### src/rtl/ga25_obj_sdr_port.sv
// ---------------------------------------------------------------------------
// ga25_obj_sdr_port
//
// Connects the GA25 object engine's fetch port to one client port of the
// shared SDRAM controller. Each 64-bit bitplane fetch becomes a 4 x 16-bit
// burst read. The four words are assembled and returned with a one-cycle
// ready pulse. Refresh hints from the object engine are forwarded as refresh
// commands. Everything runs on clk_ram.
//
// Ports
//   clk_ram      SDRAM clock; all logic uses its rising edge
//   reset        synchronous, active-high
//   obj_addr     byte address of the fetch; bits [2:0] are forced to 0
//   obj_req      read request; each rising edge is one request
//   obj_refresh  refresh hint; each rising edge is one request
//   obj_data     assembled 64-bit word; held between obj_rdy pulses
//   obj_rdy      one-cycle pulse when obj_data is updated
//   obj_err      sticky flag for timeout or request overrun
//   mem_addr     burst start address to the controller
//   mem_rd       read command; held until mem_ack
//   mem_refresh  refresh command; held until mem_ack
//   mem_ack      one-cycle command acceptance from the controller
//   mem_dout     burst data word
//   mem_dvalid   mem_dout valid strobe
// ---------------------------------------------------------------------------
module ga25_obj_sdr_port #(
   parameter int TIMEOUT = 64,
   parameter int ADDR_W  = 25
) (
   input  logic              clk_ram,
   input  logic              reset,
   input  logic [ADDR_W-1:0] obj_addr,
   input  logic              obj_req,
   input  logic              obj_refresh,
   output logic [63:0]       obj_data,
   output logic              obj_rdy,
   output logic              obj_err,
   output logic [ADDR_W-1:0] mem_addr,
   output logic              mem_rd,
   output logic              mem_refresh,
   input  logic              mem_ack,
   input  logic [15:0]       mem_dout,
   input  logic              mem_dvalid
);

   localparam int TMR_W = $clog2(TIMEOUT);
   localparam logic [TMR_W-1:0] TMR_LAST = TMR_W'(TIMEOUT - 1);

   typedef enum logic [2:0] {
      IDLE,
      RD_CMD,
      RD_DATA,
      DONE,
      REF_CMD
   } state_t;

   state_t            state, state_nx;
   logic              req_q, ref_q;
   logic              req_edge, ref_edge;
   logic              rd_pend, ref_pend;
   logic [ADDR_W-1:0] addr_lat;
   logic [1:0]        cnt;
   logic [TMR_W-1:0]  timer;
   logic [47:0]       lanes;

   // Per-cycle events decoded by the FSM and used by the datapath.
   logic start_rd, start_ref, word_in, last_word, time_out;

   assign req_edge = obj_req & ~req_q;
   assign ref_edge = obj_refresh & ~ref_q;

   always_ff @(posedge clk_ram) begin
      if (reset) state <= IDLE;
      else       state <= state_nx;
   end

   always_comb begin
      // NOTE: every signal gets a default before the case statement. Without
      // it, any path that skips an assignment would infer a latch.
      state_nx  = state;
      start_rd  = 1'b0;
      start_ref = 1'b0;
      word_in   = 1'b0;
      last_word = 1'b0;
      time_out  = 1'b0;
      case (state)
         IDLE: begin
            // A read takes priority over a refresh.
            if (rd_pend) begin
               start_rd = 1'b1;
               state_nx = RD_CMD;
            end else if (ref_pend) begin
               start_ref = 1'b1;
               state_nx  = REF_CMD;
            end
         end
         RD_CMD: begin
            if (timer == TMR_LAST) begin
               time_out = 1'b1;
               state_nx = IDLE;
            end else if (mem_ack) begin
               state_nx = RD_DATA;
            end
         end
         RD_DATA: begin
            // If the last word arrives in the same cycle as the timeout
            // expires, the completed burst wins.
            if (mem_dvalid && cnt == 2'd3) begin
               last_word = 1'b1;
               state_nx  = DONE;
            end else if (timer == TMR_LAST) begin
               time_out = 1'b1;
               state_nx = IDLE;
            end else begin
               word_in = mem_dvalid;
            end
         end
         DONE:    state_nx = IDLE;
         REF_CMD: if (mem_ack) state_nx = IDLE;
         default: state_nx = IDLE;
      endcase
   end

   always_ff @(posedge clk_ram) begin
      if (reset) begin
         req_q       <= 1'b0;
         ref_q       <= 1'b0;
         rd_pend     <= 1'b0;
         ref_pend    <= 1'b0;
         addr_lat    <= '0;
         cnt         <= 2'd0;
         timer       <= '0;
         lanes       <= '0;
         obj_data    <= '0;
         obj_rdy     <= 1'b0;
         obj_err     <= 1'b0;
         mem_addr    <= '0;
         mem_rd      <= 1'b0;
         mem_refresh <= 1'b0;
      end else begin
         // NOTE: sequential state uses non-blocking assignments only. Every
         // right-hand side therefore sees the values from before this edge.
         req_q   <= obj_req;
         ref_q   <= obj_refresh;
         obj_rdy <= 1'b0;

         // A new request edge takes priority over the pending flag being
         // consumed, so a request that arrives during the issue cycle is not
         // lost. It counts as an overrun only if it replaces an address that
         // has not been issued yet.
         if (req_edge) begin
            rd_pend  <= 1'b1;
            addr_lat <= {obj_addr[ADDR_W-1:3], 3'b000};
            if (rd_pend && !start_rd) obj_err <= 1'b1;
         end else if (start_rd) begin
            rd_pend <= 1'b0;
         end

         if (ref_edge)       ref_pend <= 1'b1;
         else if (start_ref) ref_pend <= 1'b0;

         if (start_rd) begin
            mem_rd   <= 1'b1;
            mem_addr <= addr_lat;
            timer    <= '0;
            cnt      <= 2'd0;
         end else if (state == RD_CMD || state == RD_DATA) begin
            timer <= timer + 1'b1;
         end

         if (state == RD_CMD && mem_ack) mem_rd <= 1'b0;

         if (start_ref)                         mem_refresh <= 1'b1;
         else if (state == REF_CMD && mem_ack)  mem_refresh <= 1'b0;

         if (word_in) begin
            case (cnt)
               2'd0:    lanes[15:0]  <= mem_dout;
               2'd1:    lanes[31:16] <= mem_dout;
               default: lanes[47:32] <= mem_dout;
            endcase
            cnt <= cnt + 2'd1;
         end

         // The last word goes straight into the output, so obj_rdy and the
         // new obj_data appear in the cycle after the 4th strobe.
         if (last_word) begin
            obj_data <= {mem_dout, lanes};
            obj_rdy  <= 1'b1;
         end

         if (state == DONE) cnt <= 2'd0;

         if (time_out) begin
            obj_data <= '0;
            obj_rdy  <= 1'b1;
            obj_err  <= 1'b1;
            mem_rd   <= 1'b0;
            cnt      <= 2'd0;
         end
      end
   end

endmodule

### config.mk
export PLATFORM = ihp-sg13g2
export DESIGN_NAME = ga25_obj_sdr_port
export DESIGN_NICKNAME = d
export VERILOG_FILES = /design/src/rtl/ga25_obj_sdr_port.sv
export SDC_FILE = /design/constraint.sdc
export NUM_CORES = 1
export LEC_CHECK = 0
export ABC_AREA = 0
export BUFFER_PORTS_ARGS = -buffer_cell sg13g2_buf_2
export CAP_MARGIN = 30
export CORE_ASPECT_RATIO = 1.5
export CORE_MARGIN = 35
export CORE_UTILIZATION = 52
export CTS_BUF_LIST = sg13g2_buf_4 sg13g2_buf_8
export CTS_CLUSTER_DIAMETER = 50
export CTS_CLUSTER_SIZE = 5
export DETAILED_ROUTE_END_ITERATION = 16
export HOLD_SLACK_MARGIN = 0.06
export PLACE_DENSITY = 0.92
export SYNTH_ARGS = -nofsm -noshare
export SYNTH_HDL_FRONTEND = slang
export SYNTH_SLANG_ARGS = --single-unit
### constraint.sdc
create_clock -name clk_ram -period 1.1 [get_ports clk_ram]
set_clock_uncertainty 0.15 [all_clocks]
set_input_delay 0.11 -clock clk_ram [delete_from_list [all_inputs] [get_ports clk_ram]]
set_output_delay 0.11 -clock clk_ram [all_outputs]
set_load 0.005 [all_outputs]
==> run_summary.xml, run 1 <==
<?xml version="1.0" encoding="UTF-8"?>
<metrics>
  <group name="cts">
    <metric name="clock-root-buffer" unit="">sg13g2_buf_8</metric>
    <metric name="cts_made_buffers" unit="">49</metric>
    <metric name="htreeDepth" unit="">5</metric>
    <metric name="cts_tree" unit="">built</metric>
    <metric name="cts_max_path_buffers" unit="">3</metric>
    <metric name="clkTransAtPathRegs" unit="ns">0.03</metric>
    <metric name="worst_skew_pair.late_latency" unit="ns">0.31</metric>
    <metric name="cts_num_sinks" unit="">175</metric>
  </group>
  <group name="placement">
    <metric name="routabilityCongestion" unit="">0.555</metric>
    <metric name="portBuffers" unit="">133</metric>
    <metric name="place_hpwl" unit="um">26600</metric>
    <metric name="place_inst" unit="">1211</metric>
  </group>
  <group name="setup_path">
    <metric name="endpoint_kind" unit="">register</metric>
    <metric name="number_of_buffer_and_inverter_stages_on_the_critical_path" unit="">3</metric>
    <metric name="series_of_cell_instances_along_the_critical_path" unit="">nand2b_2 &gt; buf_2 &gt; nor4_2 &gt; buf_8 &gt; buf_2 &gt; nand3_1 &gt; a21oi_1</metric>
    <metric name="slowest_delay" unit="ns">0.22</metric>
    <metric name="slowest_stage" unit="">sg13g2_nor4_2</metric>
    <metric name="timing.setup.critical_path_class" unit="">register to register</metric>
    <metric name="worstPathArrival" unit="ns">1.53</metric>
    <metric name="top_cell_family_by_delay_on_the_critical_path" unit="">simple AND/OR/NAND/NOR gates</metric>
    <metric name="kind_of_launch_point_of_the_worst_setup_path" unit="">register</metric>
    <metric name="crit_required" unit="ns">1.12</metric>
    <metric name="critical_path_peak_fanout" unit="">5</metric>
    <metric name="cp_common_cell" unit="">sg13g2_buf_2</metric>
  </group>
  <group name="detailed_routing">
    <metric name="route.detailed.vias_per_inst" unit="">6.77</metric>
    <metric name="final_routed_drc_violation_total" unit="">0</metric>
    <metric name="drt-total-wl" unit="um">56500</metric>
    <metric name="first_pass_iters" unit="">5</metric>
    <metric name="drtAntennaViolNets" unit="">0</metric>
    <metric name="num_vias" unit="">9214</metric>
    <metric name="detail_route.wl_per_cell" unit="um">41.5</metric>
    <metric name="detailedRoute.firstIterationViolations" unit="">1065</metric>
  </group>
  <group name="power_and_ir_drop">
    <metric name="power.static_leakage" unit="uW">0.554</metric>
    <metric name="power.density_cell_area" unit="nW/um^2">665</metric>
    <metric name="vdd.ir_drop.worst" unit="mV">10.9</metric>
  </group>
  <group name="synth">
    <metric name="yosysUniqueCellTypes" unit="">31</metric>
    <metric name="syn-cell-area" unit="sq um">14500</metric>
    <metric name="seq_total_area_yosys" unit="%">59.1</metric>
    <metric name="yosys_register_bits" unit="">175</metric>
    <metric name="yosys_warnings" unit="">1</metric>
    <metric name="synthesis.instances" unit="">815</metric>
    <metric name="synthesis.area_per_instance" unit="sq um">17.8</metric>
  </group>
  <group name="hold_path">
    <metric name="worstHoldPathType" unit="">input port to register</metric>
  </group>
  <group name="floorplan">
    <metric name="num_io_pins" unit="">140</metric>
    <metric name="placement_rows" unit="">53</metric>
    <metric name="core_area" unit="sq um">27300</metric>
    <metric name="floorplan.die.height" unit="um">275</metric>
    <metric name="floorplan.initialDensity" unit="%">53.1</metric>
    <metric name="die_area" unit="sq um">56700</metric>
    <metric name="tap_cells" unit="">0</metric>
    <metric name="die_x" unit="um">206</metric>
  </group>
  <group name="cells_and_area">
    <metric name="layout-area-overhead-vs-synth" unit="%">59.2</metric>
    <metric name="share_of_final_layout_standard_cells_stronger_than_drive_strength_1" unit="%">41.1</metric>
    <metric name="fin_nets" unit="">1395</metric>
    <metric name="finish.cell_count_without_fillers" unit="">1361</metric>
    <metric name="n_antenna_cell" unit="">0</metric>
  </group>
  <group name="outcome">
    <metric name="status" unit="">finished with violations</metric>
    <metric name="violated_checks" unit="">fanout limit, setup timing</metric>
  </group>
  <group name="sta">
    <metric name="setup_viol_count_final" unit="">154</metric>
    <metric name="maxSlewHeadroom" unit="%">89.9</metric>
    <metric name="slew_violations" unit="">0</metric>
    <metric name="finalCritPeriodShare" unit="%">137</metric>
    <metric name="final_hold_viol_count" unit="">0</metric>
    <metric name="max_fanout_violation_count" unit="">1</metric>
    <metric name="fin_hold_ws" unit="ns">0.0741</metric>
    <metric name="final_period_minus_worst_setup_slack" unit="ns">1.51</metric>
    <metric name="rsz0062_at_grt" unit="">yes</metric>
    <metric name="maximum_achievable_frequency" unit="MHz">663</metric>
    <metric name="worst-slew-pin-transition" unit="ns">0.253</metric>
    <metric name="final.setup.worst_slack" unit="ns">-0.408</metric>
  </group>
  <group name="global_routing">
    <metric name="global_route.usage.total" unit="%">10.4</metric>
    <metric name="antenna_violations_before_repair" unit="">0</metric>
    <metric name="grt_max_degree" unit="">17</metric>
    <metric name="grt_pass1_vias" unit="">8165</metric>
    <metric name="grt_first_pass_wirelength" unit="um">66300</metric>
    <metric name="grt_overflow" unit="">0</metric>
  </group>
  <group name="job">
    <metric name="max_cap_violations" unit="">0</metric>
  </group>
</metrics>
[cell usage in the layout (no fill, tap or decap), drive strengths merged]
cell type / Yosys / routed
and4: 2 / 2
a21o: 2 / 2
or2: 1 / 1
nor4: 6 / 6
a22oi: 1 / 1
and2: 2 / 2
o21ai: 37 / 37
nand2: 158 / 158
mux2: 16 / 16
buf: 72 / 385
nand4: 4 / 4
xnor2: 7 / 7
nor2: 8 / 8
and3: 1 / 1
inv: 10 / 25
dlygate4sd3: 0 / 42
a21oi: 149 / 149
tielo: 1 / 3
nand2b: 69 / 69
nor3: 13 / 13
tiehi: 1 / 175
nor2b: 40 / 40
nand3: 36 / 36
a221oi: 4 / 4
dfrbpq: 175 / 175
[sequential cells by signal, indices dropped and copies added, names as in the netlist, 2 cells and up]
signal	flops
obj_data	64
lanes	48
addr_lat	22
mem_addr	22
timer	6
state	3
cnt	2
[synth_stat cells]
master | count | share of area, %
sg13g2_a21o_1 | 2 | 0.18
sg13g2_a21oi_1 | 148 | 9.3
sg13g2_a21oi_2 | 1 | 0.10
sg13g2_a221oi_1 | 4 | 0.40
sg13g2_a22oi_1 | 1 | 0.075
sg13g2_and2_1 | 2 | 0.13
sg13g2_and3_1 | 1 | 0.088
sg13g2_and4_1 | 2 | 0.20
sg13g2_buf_1 | 29 | 1.5
sg13g2_buf_2 | 19 | 1.2
sg13g2_buf_4 | 14 | 1.4
sg13g2_buf_8 | 10 | 1.6
sg13g2_dfrbpq_1 | 175 | 59
sg13g2_inv_1 | 10 | 0.38
sg13g2_mux2_1 | 16 | 2.0
sg13g2_nand2_1 | 158 | 7.9
sg13g2_nand2b_1 | 68 | 4.3
sg13g2_nand2b_2 | 1 | 0.10
sg13g2_nand3_1 | 36 | 2.3
sg13g2_nand4_1 | 4 | 0.30
sg13g2_nor2_1 | 8 | 0.40
sg13g2_nor2b_1 | 40 | 2.5
sg13g2_nor3_1 | 12 | 0.75
sg13g2_nor3_2 | 1 | 0.11
sg13g2_nor4_1 | 3 | 0.23
sg13g2_nor4_2 | 3 | 0.45
sg13g2_o21ai_1 | 37 | 2.3
sg13g2_or2_1 | 1 | 0.063
sg13g2_tiehi | 1 | 0.050
sg13g2_tielo | 1 | 0.050
sg13g2_xnor2_1 | 7 | 0.70
[metal layers]
metal	part of all wire, %	track usage [%]	wire length (um)
Metal5	0.15	0	82
Metal4	17	1.63	9680
Metal3	35	13.1	19900
Metal2	47	28.8	26800
[layout make-up]
class | count | area [sq um]
Sequential cell | 175 | 8590
Fill cell | 666 | 4220
Tie cell | 178 | 1290
Inverter | 10 | 65.3
Timing Repair Buffer | 378 | 5840
Clock buffer | 49 | 1160
Clock inverter | 15 | 81.6
Multi-Input combinational cell | 556 | 6070
[cells by family (layout without fill, tap and decap cells)]
| logic type | count (synthesis) | count (layout) | share of synthesized area, % |
|---|---|---|---|
| buf+inv | 82 | 452 | 6.04 |
| mux | 16 | 16 | 2.00 |
| flops | 175 | 175 | 59.1 |
| compound gates | 193 | 193 | 12.3 |
| other cells | 2 | 178 | 0.100 |
| simple gates | 340 | 340 | 19.7 |
| xor+xnor | 7 | 7 | 0.701 |
[power breakdown]
part | internal (uW) | switching, uW
clock | 3310 | 2230
combinational | 466 | 562
sequential | 8730 | 50.6
[metrics by stage]
stage	setup slack (ns)	instance area (sq um)	TNS, ns	util, %	power (uW)
after floorplan	-0.123	16300	-9.73	-	9190
after global placement	-0.160	18200	-17.87	66.8	9380
after detailed placement	-0.318	18300	-22.72	66.8	9400
after CTS	-0.197	21200	-20.26	77.5	14800
after global routing	-0.444	23100	-43.55	84.5	15600
final	-0.408	23100	-38.51	84.5	15400
[tightest hold or removal path, delay by kind of cell]
family,cells,cell delay [ns]
and+or+nand+nor,2,0.23
AOI/OAI and AO/OA,1,0.07
buffers and inverters,1,0.06
[timing repair]
item	4_1_cts	5_1_grt
setup buffers	21	33
endpoints found under the setup margin	148	166
endpoints found under the hold margin	94	2
resized for setup	99	244
pin swaps	46	134
hold buffers	42	1
[worst paths after layout]
| path | startpoint | endpoint | slack, ns | cells past startpoint |
|---|---|---|---|---|
| setup / recovery | state[0] | lanes[47] | -0.41 | 7 |
| hold / removal | obj_req | addr_lat[10] | 0.07 | 4 |
| setup reg to reg | state[0] | lanes[47] | -0.41 | 7 |
| hold reg to reg | mem_addr[5] | mem_addr[5] | 0.15 | 2 |
Power figures use the tool's default switching activity.
==> run 2: changes to the inputs <==
BUFFER_PORTS_ARGS = unset   (was -buffer_cell sg13g2_buf_2)
CORE_UTILIZATION = 55   (was 52)
DONT_BUFFER_PORTS = 1   (was unset)
PLACE_DENSITY = 0.89   (was 0.92)
RECOVER_POWER = 25   (was unset)
==> run_summary.xml, run 2 (synthesis gave the netlist of run 1 again) <==
<?xml version="1.0" encoding="UTF-8"?>
<metrics>
  <group name="outcome">
    <metric name="status" unit="">finished with violations</metric>
    <metric name="violated_checks" unit="">hold timing, fanout limit, setup timing</metric>
  </group>
  <group name="sta">
    <metric name="final_period_minus_worst_setup_slack" unit="ns">1.53</metric>
    <metric name="final.setup.worst_slack" unit="ns">-0.435</metric>
    <metric name="finalCritPeriodShare" unit="%">140</metric>
    <metric name="rsz0062_at_grt" unit="">yes</metric>
    <metric name="final_hold_viol_count" unit="">105</metric>
    <metric name="maxSlewHeadroom" unit="%">90.5</metric>
    <metric name="fin_hold_ws" unit="ns">-0.256</metric>
    <metric name="slew_violations" unit="">0</metric>
    <metric name="totalNegativeSetupSlack" unit="ns">-32.82</metric>
    <metric name="max_fanout_violation_count" unit="">1</metric>
    <metric name="worst-slew-pin-transition" unit="ns">0.237</metric>
    <metric name="setup_viol_count_final" unit="">148</metric>
    <metric name="maximum_achievable_frequency" unit="MHz">652</metric>
  </group>
  <group name="job">
    <metric name="max_cap_violations" unit="">0</metric>
  </group>
  <group name="detailed_routing">
    <metric name="route.detailed.vias_per_inst" unit="">6.96</metric>
    <metric name="first_pass_iters" unit="">5</metric>
    <metric name="detail_route.wl_per_cell" unit="um">42.9</metric>
    <metric name="drt-total-wl" unit="um">51700</metric>
    <metric name="detailedRoute.firstIterationViolations" unit="">1021</metric>
    <metric name="num_vias" unit="">8383</metric>
    <metric name="final_routed_drc_violation_total" unit="">0</metric>
    <metric name="drtAntennaViolNets" unit="">0</metric>
  </group>
  <group name="setup_path">
    <metric name="slowest_delay" unit="ns">0.21</metric>
    <metric name="r2r-end" unit="">lanes[40]</metric>
    <metric name="crit_path_end" unit="">lanes[40]</metric>
    <metric name="endpoint_kind" unit="">register</metric>
    <metric name="critical_path_peak_fanout" unit="">8</metric>
    <metric name="series_of_cell_instances_along_the_critical_path" unit="">buf_1 &gt; buf_8 &gt; nor2b_2 &gt; nand4_1 &gt; buf_4 &gt; buf_8 &gt; o21ai_1 &gt; a21oi_1</metric>
    <metric name="critical_path_launch_point" unit="">state[2]</metric>
    <metric name="slowest_stage" unit="">sg13g2_o21ai_1</metric>
    <metric name="cp_common_cell" unit="">sg13g2_buf_8</metric>
    <metric name="crit_required" unit="ns">1.11</metric>
    <metric name="regToRegStartpoint" unit="">state[2]</metric>
    <metric name="kind_of_launch_point_of_the_worst_setup_path" unit="">register</metric>
    <metric name="timing.setup.critical_path_class" unit="">register to register</metric>
    <metric name="cell_count_of_the_worst_reg_to_reg_path" unit="">8</metric>
    <metric name="rrSetupSlack" unit="ns">-0.43</metric>
    <metric name="worstPathArrival" unit="ns">1.54</metric>
  </group>
  <group name="cells_and_area">
    <metric name="n_antenna_cell" unit="">0</metric>
    <metric name="finish.cell_count_without_fillers" unit="">1205</metric>
    <metric name="finalInstanceArea" unit="sq um">21100</metric>
    <metric name="largest_register" unit="">obj_data</metric>
    <metric name="final_common_cell" unit="">sg13g2_tiehi</metric>
    <metric name="share_of_final_layout_standard_cells_stronger_than_drive_strength_1" unit="%">29.0</metric>
    <metric name="fin_nets" unit="">1239</metric>
    <metric name="layout-area-overhead-vs-synth" unit="%">45.4</metric>
    <metric name="layout_top_registers" unit="">obj_data: 64 flops, lanes: 48 flops</metric>
    <metric name="layout_common_cells" unit="">sg13g2_tiehi (175), sg13g2_dfrbpq_1 (170), sg13g2_buf_8 (112), sg13g2_a21oi_1 (82), sg13g2_nand2_1 (81)</metric>
    <metric name="largest_register_ffs" unit="">64</metric>
  </group>
  <group name="global_routing">
    <metric name="grt_overflow" unit="">0</metric>
    <metric name="grt_max_degree" unit="">126</metric>
    <metric name="global_route.usage.total" unit="%">10.6</metric>
    <metric name="grt_pass1_vias" unit="">7522</metric>
    <metric name="grt_first_pass_wirelength" unit="um">63600</metric>
    <metric name="antenna_violations_before_repair" unit="">0</metric>
  </group>
  <group name="hold_path">
    <metric name="hold_start" unit="">reset</metric>
    <metric name="worstHoldPathType" unit="">input port to register</metric>
  </group>
  <group name="placement">
    <metric name="place_inst" unit="">1051</metric>
    <metric name="portBuffers" unit="">0</metric>
    <metric name="place_hpwl" unit="um">24000</metric>
    <metric name="post_dp_cell_area" unit="sq um">16800</metric>
    <metric name="routabilityCongestion" unit="">0.563</metric>
  </group>
  <group name="cts">
    <metric name="cts_made_buffers" unit="">49</metric>
    <metric name="clkTransAtPathRegs" unit="ns">0.03</metric>
    <metric name="clock-root-buffer" unit="">sg13g2_buf_8</metric>
    <metric name="worst_skew_pair.late_latency" unit="ns">0.31</metric>
    <metric name="htreeDepth" unit="">5</metric>
    <metric name="cts_num_sinks" unit="">175</metric>
    <metric name="cts_max_path_buffers" unit="">3</metric>
    <metric name="cts_tree" unit="">built</metric>
  </group>
  <group name="power_and_ir_drop">
    <metric name="power.static_leakage" unit="uW">0.515</metric>
    <metric name="vdd.ir_drop.worst" unit="mV">7.53</metric>
    <metric name="fin_total_pwr" unit="uW">15100</metric>
    <metric name="power.density_cell_area" unit="nW/um^2">717</metric>
  </group>
  <group name="floorplan">
    <metric name="core_area" unit="sq um">25500</metric>
    <metric name="die_x" unit="um">203</metric>
    <metric name="tap_cells" unit="">0</metric>
    <metric name="floorplan.initialDensity" unit="%">56.8</metric>
    <metric name="placement_rows" unit="">51</metric>
    <metric name="floorplan.die.height" unit="um">269</metric>
    <metric name="die_area" unit="sq um">54500</metric>
    <metric name="num_io_pins" unit="">140</metric>
  </group>
</metrics>
## run 2: changes by cell type in the layout (fill, tap and decap cells not counted), sizes merged
| cell | change |
|---|---|
| dlygate4sd2 | +1 |
| dlygate4sd3 | +14 |
| buf | -171 |
## run 2: worst min path at each step
stage                      endpoint  cells after the start
after floorplan               ref_q                      1
after detailed placement      ref_q                      1
after CTS                 lanes[33]                      1
after global routing      lanes[44]                      1
after global placement        ref_q                      1
final                     lanes[32]                      1
## run 2: worst max-delay path, delay by kind of cell, from the launching register on
family	cells	cell delay [ns]
simple gates	2	0.23
compound gates	2	0.40
flops	1	0.19
buf+inv	4	0.40
## run 2: cell type report
cell class / instances / area [sq um]
sequential: 175 / 8580
multi-input combinational: 556 / 5820
fill: 715 / 4450
timing repair buffer: 222 / 4100
tie: 178 / 1290
clock buffer: 49 / 1160
clock inverter: 15 / 81.6
inverter: 10 / 61.7
## run 2: where the power goes
| group | total [uW] | switching (uW) | internal (uW) |
|---|---|---|---|
| Sequential | 8780 | 52.7 | 8730 |
| Clock | 5570 | 2250 | 3310 |
| Combinational | 790 | 438 | 352 |
| Total | 15100 | 2740 | 12400 |
## run 2: timing repair
| action | CTS | global route |
|---|---|---|
| cloned | 0 | 0 |
| pin swaps | 55 | 51 |
| hold buffers | 56 | 1 |
| resized for setup | 123 | 148 |
| setup endpoints to repair | 146 | 164 |
| setup buffers | 23 | 16 |
| hold endpoints to repair | 128 | 110 |
## run 2: per-layer routing
layer / track usage, % / vias up / wire (um)
Metal1: - / 3452 / -
Metal2: 28.6 / 4011 / 23900
Metal3: 13.5 / 891 / 18600
Metal4: 2.11 / 29 / 9140
Metal5: 0 / - / 83
## run 2: through the flow
stage	util [%]	setup slack [ns]	hold slack, ns
4_1_cts	78.2	-0.160	-0.168
2_1_floorplan	-	-0.123	0.0501
3_3_place_gp	65.6	-0.144	0.0528
3_5_place_dp	65.6	-0.190	0.0552
6_report	82.6	-0.435	-0.256
5_1_grt	82.6	-0.433	-0.204
==> run 3: changes to the inputs <==
clock period = 1.3 ns   (was 1.1 ns; I/O delays follow)
==> run_summary.xml, run 3 (synthesis gave the netlist of run 1 again) <==
<?xml version="1.0" encoding="UTF-8"?>
<metrics>
  <group name="outcome">
    <metric name="status" unit="">finished with violations</metric>
    <metric name="violated_checks" unit="">hold timing, fanout limit, setup timing</metric>
  </group>
  <group name="setup_path">
    <metric name="slowest_stage" unit="">sg13g2_dfrbpq_1</metric>
    <metric name="kind_of_launch_point_of_the_worst_setup_path" unit="">register</metric>
    <metric name="timing.setup.critical_path_class" unit="">register to register</metric>
    <metric name="critical_path_peak_fanout" unit="">8</metric>
    <metric name="number_of_buffer_and_inverter_stages_on_the_critical_path" unit="">4</metric>
    <metric name="top_cell_family_by_delay_on_the_critical_path" unit="">buffers and inverters</metric>
    <metric name="crit_required" unit="ns">1.33</metric>
    <metric name="cp_common_cell" unit="">sg13g2_buf_16</metric>
    <metric name="endpoint_kind" unit="">register</metric>
    <metric name="slowest_delay" unit="ns">0.19</metric>
    <metric name="series_of_cell_instances_along_the_critical_path" unit="">nand2b_2 &gt; nor4_2 &gt; buf_4 &gt; buf_16 &gt; buf_16 &gt; buf_1 &gt; nand2_1 &gt; a21oi_1</metric>
    <metric name="worstPathArrival" unit="ns">1.46</metric>
  </group>
  <group name="cts">
    <metric name="htreeDepth" unit="">5</metric>
    <metric name="clkTransAtPathRegs" unit="ns">0.04</metric>
    <metric name="cts_made_buffers" unit="">49</metric>
    <metric name="cts_max_path_buffers" unit="">3</metric>
    <metric name="clock-root-buffer" unit="">sg13g2_buf_8</metric>
    <metric name="cts_num_sinks" unit="">175</metric>
    <metric name="cts_tree" unit="">built</metric>
    <metric name="worst_skew_pair.late_latency" unit="ns">0.32</metric>
  </group>
  <group name="power_and_ir_drop">
    <metric name="fin_total_pwr" unit="uW">12700</metric>
    <metric name="vdd.ir_drop.worst" unit="mV">9.93</metric>
    <metric name="power.density_cell_area" unit="nW/um^2">633</metric>
    <metric name="power.static_leakage" unit="uW">0.557</metric>
  </group>
  <group name="floorplan">
    <metric name="placement_rows" unit="">51</metric>
    <metric name="die_area" unit="sq um">54500</metric>
    <metric name="core_area" unit="sq um">25500</metric>
    <metric name="die_x" unit="um">203</metric>
    <metric name="floorplan.die.height" unit="um">269</metric>
    <metric name="tap_cells" unit="">0</metric>
    <metric name="num_io_pins" unit="">140</metric>
    <metric name="floorplan.initialDensity" unit="%">56.8</metric>
  </group>
  <group name="placement">
    <metric name="portBuffers" unit="">0</metric>
    <metric name="place_hpwl" unit="um">22800</metric>
    <metric name="routabilityCongestion" unit="">0.557</metric>
  </group>
  <group name="global_routing">
    <metric name="antenna_violations_before_repair" unit="">0</metric>
    <metric name="grt_overflow" unit="">0</metric>
    <metric name="grt_pass1_vias" unit="">6995</metric>
    <metric name="grt_first_pass_wirelength" unit="um">58100</metric>
    <metric name="grt_max_degree" unit="">126</metric>
    <metric name="global_route.usage.total" unit="%">9.55</metric>
  </group>
  <group name="sta">
    <metric name="rsz0062_at_grt" unit="">yes</metric>
    <metric name="setup_viol_count_final" unit="">71</metric>
    <metric name="maximum_achievable_frequency" unit="MHz">696</metric>
    <metric name="final_hold_viol_count" unit="">87</metric>
    <metric name="max_fanout_violation_count" unit="">1</metric>
    <metric name="worst-slew-pin-transition" unit="ns">0.246</metric>
    <metric name="final_period_minus_worst_setup_slack" unit="ns">1.44</metric>
    <metric name="slew_violations" unit="">0</metric>
    <metric name="fin_hold_ws" unit="ns">-0.244</metric>
    <metric name="maxSlewHeadroom" unit="%">90.2</metric>
    <metric name="final.setup.worst_slack" unit="ns">-0.137</metric>
    <metric name="finalCritPeriodShare" unit="%">111</metric>
    <metric name="totalNegativeSetupSlack" unit="ns">-3.26</metric>
  </group>
  <group name="job">
    <metric name="max_cap_violations" unit="">0</metric>
  </group>
  <group name="cells_and_area">
    <metric name="filler_cells" unit="">769</metric>
    <metric name="multiInputGateArea" unit="sq um">5400</metric>
    <metric name="n_antenna_cell" unit="">0</metric>
    <metric name="final_common_cell" unit="">sg13g2_tiehi</metric>
    <metric name="layout_top_registers" unit="">obj_data: 64 flops, lanes: 48 flops</metric>
    <metric name="layout.area.seq" unit="sq um">8580</metric>
    <metric name="largest_register" unit="">obj_data</metric>
    <metric name="fin_nets" unit="">1224</metric>
    <metric name="largest_register_ffs" unit="">64</metric>
    <metric name="layout-area-overhead-vs-synth" unit="%">38.1</metric>
    <metric name="share_of_final_layout_standard_cells_stronger_than_drive_strength_1" unit="%">18.6</metric>
    <metric name="layout_common_cells" unit="">sg13g2_tiehi (175), sg13g2_dfrbpq_1 (172), sg13g2_nand2_1 (130), sg13g2_a21oi_1 (111), sg13g2_dlygate4sd3_1 (80)</metric>
  </group>
  <group name="detailed_routing">
    <metric name="drt-total-wl" unit="um">46900</metric>
    <metric name="detail_route.wl_per_cell" unit="um">39.4</metric>
    <metric name="first_pass_iters" unit="">4</metric>
    <metric name="route.detailed.vias_per_inst" unit="">6.76</metric>
    <metric name="drtAntennaViolNets" unit="">0</metric>
    <metric name="final_routed_drc_violation_total" unit="">0</metric>
    <metric name="num_vias" unit="">8039</metric>
    <metric name="detailedRoute.firstIterationViolations" unit="">1047</metric>
  </group>
  <group name="hold_path">
    <metric name="worstHoldPathType" unit="">input port to register</metric>
  </group>
</metrics>
## run 3: cell types whose count changed in the layout (fill, tap and decap cells not counted), sizes merged
cell,before,now
buf,214,175
dlygate4sd3,56,80
## run 3: cell type report
class / instances / share of cell area (%)
clock buffers: 49 / 5.77
clock inverters: 15 / 0.408
inverters: 10 / 0.281
multi-input cells: 556 / 27.0
flip-flops and latches: 175 / 42.8
tie cells: 178 / 6.45
repair buffers: 207 / 17.3
## run 3: report_power, final
group | switching [uW] | total, uW | internal [uW]
Sequential | 38.0 | 7420 | 7380
Clock | 1890 | 4690 | 2800
Combinational | 314 | 553 | 239
## run 3: metrics by stage
step           setup slack [ns]  hold slack (ns)  cell area, sq um  instances  utilization [%]
6_report                 -0.137           -0.244             20000       1190             78.4
5_1_grt                  -0.165           -0.133             20000       1190             78.4
4_1_cts                 -0.0395           -0.218             18800       1172             73.7
3_5_place_dp             -0.110           0.0754             16100       1026             63.1
3_3_place_gp            -0.0759           0.0726             16100       1026             63.1
2_1_floorplan            0.0414           0.0701             15800        991                -
## run 3: final timing paths
| check | start | endpoint | slack (ns) | cells past startpoint |
|---|---|---|---|---|
| worst max-delay path | state[2] | obj_data[14] | -0.14 | 8 |
| worst min-delay path | reset | mem_refresh | -0.24 | 1 |
| worst max register to register | state[2] | obj_data[14] | -0.14 | 8 |
| worst min register to register | addr_lat[21] | mem_addr[21] | 0.14 | 2 |
## run 3: what timing repair did
action	in CTS	in global routing
endpoints found under the setup margin	80	131
hold buffers	80	3
hold endpoints to repair	127	90
resized for setup	30	148
setup buffers	3	19
pin swaps	3	51
cloned	0	0
## run 3: metal layers
metal   global-route usage [%]  wire (um)
Metal2                    25.7      22200
Metal3                    12.7      17500
Metal5                       0        108
Metal4                    1.37       7130
## run 3: worst reg2reg max path: stages, from the launching register on
cell and delay (ns):
sg13g2_dfrbpq_1 0.19, sg13g2_nand2b_2 0.16, sg13g2_nor4_2 0.16, sg13g2_buf_4 0.17
sg13g2_buf_16 0.10, sg13g2_buf_16 0.09, sg13g2_buf_1 0.08, sg13g2_nand2_1 0.09
sg13g2_a21oi_1 0.11
